<file path="config.mk">
export PLATFORM = asap7
export DESIGN_NAME = lc3b_mem_arbiter
export DESIGN_NICKNAME = d
export VERILOG_FILES = /design/src/rtl/lc3b_types.sv /design/src/rtl/lc3b_arb_mux.sv /design/src/rtl/lc3b_mem_arbiter.sv
export SDC_FILE = /design/constraint.sdc
export NUM_CORES = 1
export LEC_CHECK = 0
export BUFFER_PORTS_ARGS = -buffer_cell BUFx2_ASAP7_75t_R
export CAP_MARGIN = 40
export CORE_MARGIN = 1
export CORE_UTILIZATION = 37
export CORNER = BC
export DETAILED_ROUTE_END_ITERATION = 6
export PLACE_DENSITY = 0.93
export SLEW_MARGIN = 20
export SYNTH_ARGS = -nofsm -noshare
export SYNTH_HDL_FRONTEND = slang
export SYNTH_HIERARCHICAL = 1
export SYNTH_MINIMUM_KEEP_SIZE = 0
export SYNTH_SLANG_ARGS = --single-unit
</file>
<file path="constraint.sdc">
# times in ps, capacitances in fF
create_clock -name clk -period 230 [get_ports clk]
set_input_delay 34.5 -clock clk [delete_from_list [all_inputs] [get_ports clk]]
set_output_delay 34.5 -clock clk [all_outputs]
set_load 2 [all_outputs]
</file>
<file path="src/rtl/lc3b_types.sv">
// rtl/lc3b_types.sv - shared LC-3b word/mask types and memory arbiter state encoding
package lc3b_types;

  typedef logic [15:0] lc3b_word;
  typedef logic [1:0]  lc3b_mem_wmask;

  localparam int unsigned STREAK_W = 4;

  typedef enum logic [1:0] {
    IDLE    = 2'd0,
    SERVE_I = 2'd1,
    SERVE_D = 2'd2
  } arb_state_t;

  // Increment a streak count, sticking at the ceiling instead of wrapping.
  function automatic logic [STREAK_W-1:0] streak_inc(input logic [STREAK_W-1:0] cur,
                                                      input logic [STREAK_W-1:0] ceil);
    return (cur >= ceil) ? ceil : cur + 1'b1;
  endfunction

endpackage

</file>
<file path="src/rtl/lc3b_arb_mux.sv">
// rtl/lc3b_arb_mux.sv - steers the owner's request onto pmem and routes resp/rdata back to it
module lc3b_arb_mux
  import lc3b_types::*;
(
  input  arb_state_t    state,
  input  logic          d_is_write,
  input  logic [15:0]   i_mem_address,
  input  logic [15:0]   d_mem_address,
  input  logic [15:0]   d_mem_wdata,
  input  logic [1:0]    d_mem_byte_enable,
  input  logic [15:0]   pmem_rdata,
  input  logic          pmem_resp,
  output logic          pmem_read,
  output logic          pmem_write,
  output logic [15:0]   pmem_address,
  output logic [15:0]   pmem_wdata,
  output logic [1:0]    pmem_byte_enable,
  output logic [15:0]   i_mem_rdata,
  output logic          i_mem_resp,
  output logic [15:0]   d_mem_rdata,
  output logic          d_mem_resp
);

  // Everything idles at zero; only the current owner sees the memory and its reply.
  always_comb begin
    pmem_read        = 1'b0;
    pmem_write       = 1'b0;
    pmem_address     = '0;
    pmem_wdata       = '0;
    pmem_byte_enable = '0;
    i_mem_rdata      = '0;
    i_mem_resp       = 1'b0;
    d_mem_rdata      = '0;
    d_mem_resp       = 1'b0;
    case (state)
      SERVE_I: begin
        pmem_read    = 1'b1;
        pmem_address = i_mem_address;
        i_mem_rdata  = pmem_rdata;
        i_mem_resp   = pmem_resp;
      end
      SERVE_D: begin
        pmem_write       = d_is_write;
        pmem_read        = ~d_is_write;
        pmem_address     = d_mem_address;
        pmem_wdata       = d_mem_wdata;
        pmem_byte_enable = d_mem_byte_enable;
        d_mem_rdata      = pmem_rdata;
        d_mem_resp       = pmem_resp;
      end
      default: begin
      end
    endcase
  end

endmodule

</file>
<file path="src/rtl/lc3b_mem_arbiter.sv">
// rtl/lc3b_mem_arbiter.sv - I/D to single memory port arbiter, D priority with fetch starvation guard (LC3B_ARB_PERF_EN adds grant/conflict counters)
module lc3b_mem_arbiter
  import lc3b_types::*;
#(
  parameter int unsigned MAX_D_STREAK = 4
) (
  input  logic        clk,
  input  logic        rst,
  input  logic        i_mem_read,
  input  logic [15:0] i_mem_address,
  output logic [15:0] i_mem_rdata,
  output logic        i_mem_resp,
  input  logic        d_mem_read,
  input  logic        d_mem_write,
  input  logic [15:0] d_mem_address,
  input  logic [15:0] d_mem_wdata,
  input  logic [1:0]  d_mem_byte_enable,
  output logic [15:0] d_mem_rdata,
  output logic        d_mem_resp,
  output logic        pmem_read,
  output logic        pmem_write,
  output logic [15:0] pmem_address,
  output logic [15:0] pmem_wdata,
  output logic [1:0]  pmem_byte_enable,
  input  logic [15:0] pmem_rdata,
  input  logic        pmem_resp
`ifdef LC3B_ARB_PERF_EN
  ,
  output logic [15:0] i_grant_cnt,
  output logic [15:0] d_grant_cnt,
  output logic [15:0] conflict_cnt
`endif
);

  localparam logic [STREAK_W-1:0] MAX_STREAK = STREAK_W'(MAX_D_STREAK);

  arb_state_t          state_q, state_d;
  logic [STREAK_W-1:0] d_streak_q, d_streak_d;
  // Write/read choice is latched at grant so the strobe survives a dropped request.
  logic                d_write_q, d_write_d;
  logic                d_req;

  assign d_req = d_mem_read | d_mem_write;

`ifdef LC3B_ARB_PERF_EN
  lc3b_word i_grant_cnt_q, i_grant_cnt_d;
  lc3b_word d_grant_cnt_q, d_grant_cnt_d;
  lc3b_word conflict_cnt_q, conflict_cnt_d;

  assign i_grant_cnt  = i_grant_cnt_q;
  assign d_grant_cnt  = d_grant_cnt_q;
  assign conflict_cnt = conflict_cnt_q;
`endif

  // Arbitration and streak bookkeeping; a grant always returns through IDLE.
  always_comb begin
    state_d    = state_q;
    d_streak_d = d_streak_q;
    d_write_d  = d_write_q;
`ifdef LC3B_ARB_PERF_EN
    i_grant_cnt_d  = i_grant_cnt_q;
    d_grant_cnt_d  = d_grant_cnt_q;
    conflict_cnt_d = conflict_cnt_q;
`endif
    case (state_q)
      IDLE: begin
`ifdef LC3B_ARB_PERF_EN
        if (i_mem_read && d_req) conflict_cnt_d = conflict_cnt_q + 16'd1;
`endif
        if (d_req && !(i_mem_read && (d_streak_q == MAX_STREAK))) begin
          state_d   = SERVE_D;
          d_write_d = d_mem_write;
        end else if (i_mem_read) begin
          state_d = SERVE_I;
        end
      end
      SERVE_I: begin
        if (pmem_resp) begin
          state_d    = IDLE;
          d_streak_d = '0;
`ifdef LC3B_ARB_PERF_EN
          i_grant_cnt_d = i_grant_cnt_q + 16'd1;
`endif
        end
      end
      SERVE_D: begin
        if (pmem_resp) begin
          state_d    = IDLE;
          d_streak_d = i_mem_read ? streak_inc(d_streak_q, MAX_STREAK) : '0;
`ifdef LC3B_ARB_PERF_EN
          d_grant_cnt_d = d_grant_cnt_q + 16'd1;
`endif
        end
      end
      default: state_d = IDLE;
    endcase
  end

  // State, streak and counter registers with synchronous reset.
  always_ff @(posedge clk) begin
    if (rst) begin
      state_q    <= IDLE;
      d_streak_q <= '0;
      d_write_q  <= 1'b0;
`ifdef LC3B_ARB_PERF_EN
      i_grant_cnt_q  <= '0;
      d_grant_cnt_q  <= '0;
      conflict_cnt_q <= '0;
`endif
    end else begin
      state_q    <= state_d;
      d_streak_q <= d_streak_d;
      d_write_q  <= d_write_d;
`ifdef LC3B_ARB_PERF_EN
      i_grant_cnt_q  <= i_grant_cnt_d;
      d_grant_cnt_q  <= d_grant_cnt_d;
      conflict_cnt_q <= conflict_cnt_d;
`endif
    end
  end

  lc3b_arb_mux u_mux (
    .state             (state_q),
    .d_is_write        (d_write_q),
    .i_mem_address     (i_mem_address),
    .d_mem_address     (d_mem_address),
    .d_mem_wdata       (d_mem_wdata),
    .d_mem_byte_enable (d_mem_byte_enable),
    .pmem_rdata        (pmem_rdata),
    .pmem_resp         (pmem_resp),
    .pmem_read         (pmem_read),
    .pmem_write        (pmem_write),
    .pmem_address      (pmem_address),
    .pmem_wdata        (pmem_wdata),
    .pmem_byte_enable  (pmem_byte_enable),
    .i_mem_rdata       (i_mem_rdata),
    .i_mem_resp        (i_mem_resp),
    .d_mem_rdata       (d_mem_rdata),
    .d_mem_resp        (d_mem_resp)
  );

endmodule

</file>
==> results by group <==
Critical path
  • Reg2Reg Launch Point: state_q[1]$_SDFFE_PP0P_
  • CP required: 196 ps
  • FF-to-FF path depth: 5
  • R2r endpoint: d_streak_q[1]$_SDFFE_PP0P_
  • Crit Path Category: reg -> out
  • Worst Path Arrival: 187 ps
  • Crit-path max FO: 39
  • Setup crit start kind: flop
  • R2r setup slk: 53 ps
  • CP Capture Type: primary output

Die
  • Die Y: a little over 8 um
  • Starting Density: between 30% and 40%
  • # rows: 22
  • Core area: about 36 um^2
  • Die width: just over 8 um
  • Die area: between 60 and 70 um^2
  • I/O pin count: 142

Clocking
  • Clock latency on the worst-skew pair: ~26 ps
  • Post-CTS sizing: 0
  • H-tree levels: 1
  • CTS tree: built
  • Hold buffer count at cts: 0
  • Total CTS buffers: 3
  • Longest Clk Path Bufs: 2
  • Clk sink count: 6
  • CTS clk-pin slew, worst paths: 10 ps
  • Root buffer cell: BUFx2
  • Post-CTS setup buffers: 0

Routing
  • M4 wire len: approximately 90 um
  • Drt first pass iters: 2
  • Wire length on M2: 188 um
  • Remaining DRCs: 0
  • Vias per cell: 6.02
  • Via total after detailed routing: roughly 1,800
  • Routed M3 length: around 210 um
  • Initial DRC count: 36
  • Post-route ant nets: 0
  • DRT Wirelength: around 530 um
  • Wire per inst: between 1.5 and 2 um

Finish
  • Area grow syn2layout: 77.3%
  • Leading cell type in the layout, fill and taps excluded: BUFx2
  • Commonest cells after routing, fill and taps aside: BUFx2 (144), AND3x1 (56), AO22x2 (9)
  • FF+latch area: ~1.7 um^2
  • Core Util, Final: about 68%
  • Multi-input gate area: a little over 10 um^2
  • # fillers: about 230
  • Final net count: about 340
  • Share of layout cells above drive strength 1: 64.4%
  • Antenna Cells: 0

GRT
  • Vias in the first global route: between 1,500 and 2,000
  • First-pass GRT wire length: 790 um
  • Gr usage total: under 10%
  • Congestion Overflow GR: 0
  • Largest net degree at the start of global routing: 40

Placement
  • I/O Buffers: approximately 140
  • Pre-CTS WS: about 38 ps
  • Final Wtd Congestion: around 0.59
  • DP HPWL: 452 um

Timing
  • Final setup violation count: 0
  • Crit path time final: about 220 ps
  • Min Hold Slack: ~19 ps
  • RSZ-0062 raised after global routing: no
  • Final setup TNS: 0 ps
  • Worst Tran Pin Value: a little under 70 ps
  • Fmax: ~4.5 GHz
  • Clock Skews: about 1.0 ps
  • Max-slew violation count: 0
  • Final Hold Fails: 0
  • Crit share post-route: a little over nine tenths
  • Slew headroom: between 70% and 80%
  • Worst setup margin: 8.46 ps

Synth
  • Synth async-reset ratio: 0%
  • Register bit total from synthesis: 6
  • Seq/Total Area, Yosys: between 10% and 20%
  • Post-synthesis cell type count: 30
  • Post-Syn Nets: approximately 200
  • Mapped Area: between 10 and 15 um^2
  • Top FF cell, synth: DFFHQNx1
  • Mean post-synth cell area: about 0.11 um^2
  • Cells after Synth: roughly 130
  • Synth Warn #: 33

Power and ir drop
  • Register share of total power: 19.3%
  • Lkg Pwr: around 16 nW
  • Power per cell area: approximately 9400 mW/mm^2
  • Comb power frac: 66.9%
  • Int Pwr: 139 uW
  • Switching Share: between 30 and 40%
  • Pwr Total: ~230 uW
  • Clock power frac: approximately 14%
  • Switching pwr: 91.2 uW
  • VDD IR-drop max: ~2.6 mV

Job
  • MaxCap Viol Count: 0

Worst hold path
  • Worst Hold Depth: 2
  • Tightest Hold Check Type: in -> reg
  • Hold Startpoint: rst
  • Hold Path Sink: d_streak_q[0]$_SDFFE_PP0P_

Outcome
  • Status: completed
cell families (layout without fill, tap and decap cells):
family | after synthesis | after routing | synth area share (%)
flip-flops | 6 | 6 | 12.7
buffers and inverters | 23 | 157 | 14.1
AO/OA/AOI/OAI | 27 | 27 | 26.3
XOR/XNOR | 1 | 1 | 1.27
AND/OR/NAND/NOR | 70 | 70 | 45.7
power groups by stage:
stage	clock, mW	combinational, mW	sequential, mW
final	0.0318	0.154	0.0445
after global routing	0.0336	0.160	0.0447
after CTS	0.0324	0.155	0.0446
after detailed placement	0	0.155	0.0456
after global placement	0	0.154	0.0455
after floorplan	0	0.0929	0.0466
Yosys cell counts, drive strengths merged, types with 2 or more instances:
| master | number | area share (%) |
|---|---|---|
| NAND2 | 3 | 1.9 |
| NOR2 | 2 | 1.3 |
| AOI21 | 2 | 1.7 |
| AND5 | 2 | 1.7 |
| AND3 | 56 | 35 |
| OR3 | 2 | 1.3 |
| DFFHQN | 6 | 13 |
| AO22 | 16 | 16 |
| AND2 | 3 | 2.3 |
| AO21 | 3 | 2.1 |
| BUF | 14 | 10 |
| INV | 9 | 3.7 |
critical path, cell delays in order, from the launching register on:
cell,delay (ps)
DFFHQNx1,43
INVx3,7
BUFx3,35
AND2x4,32
AO22x1,23
BUFx2,16
per-stage QoR:
step                      cells  area [um^2]
after global placement      302         24.3
after floorplan             127         13.8
final                       305         24.5
after CTS                   305         24.5
after detailed placement    302         24.3
after global routing        305         24.5
routing by layer:
| layer | share of wire [%] | track usage, % | up-vias |
|---|---|---|---|
| M7 | 0 | 0 | - |
| M6 | 0 | 0 | 0 |
| M5 | 8.0 | 5.05 | 0 |
| M4 | 17 | 5.87 | 57 |
| M3 | 39 | 14.9 | 169 |
| M2 | 36 | 20.6 | 872 |
| M1 | - | - | 738 |
layout make-up:
type,count,share of cell area [%]
repair buffers,145,43.4
multi-input cells,98,41.3
flip-flops and latches,6,7.14
well taps,44,5.23
inverters,9,2.08
clock buffers,3,0.892
registers in the layout (all words and copies together), names as in the netlist:
| register | flops |
|---|---|
| d_streak_q | 3 |
| state_q | 2 |
| d_write_q | 1 |
worst max-delay path by stage:
stage	startpoint	end	slack, ps	cells past startpoint
2_1_floorplan	state_q[1]$_SDFFE_PP0P_	pmem_address[10]	56	5
3_3_place_gp	state_q[1]$_SDFFE_PP0P_	pmem_address[1]	39	5
3_5_place_dp	state_q[1]$_SDFFE_PP0P_	pmem_address[1]	38	5
4_1_cts	state_q[1]$_SDFFE_PP0P_	pmem_address[1]	8	5
5_1_grt	state_q[1]$_SDFFE_PP0P_	pmem_address[1]	2	5
6_report	state_q[1]$_SDFFE_PP0P_	pmem_address[1]	8	5
Power figures use the tool's default switching activity.
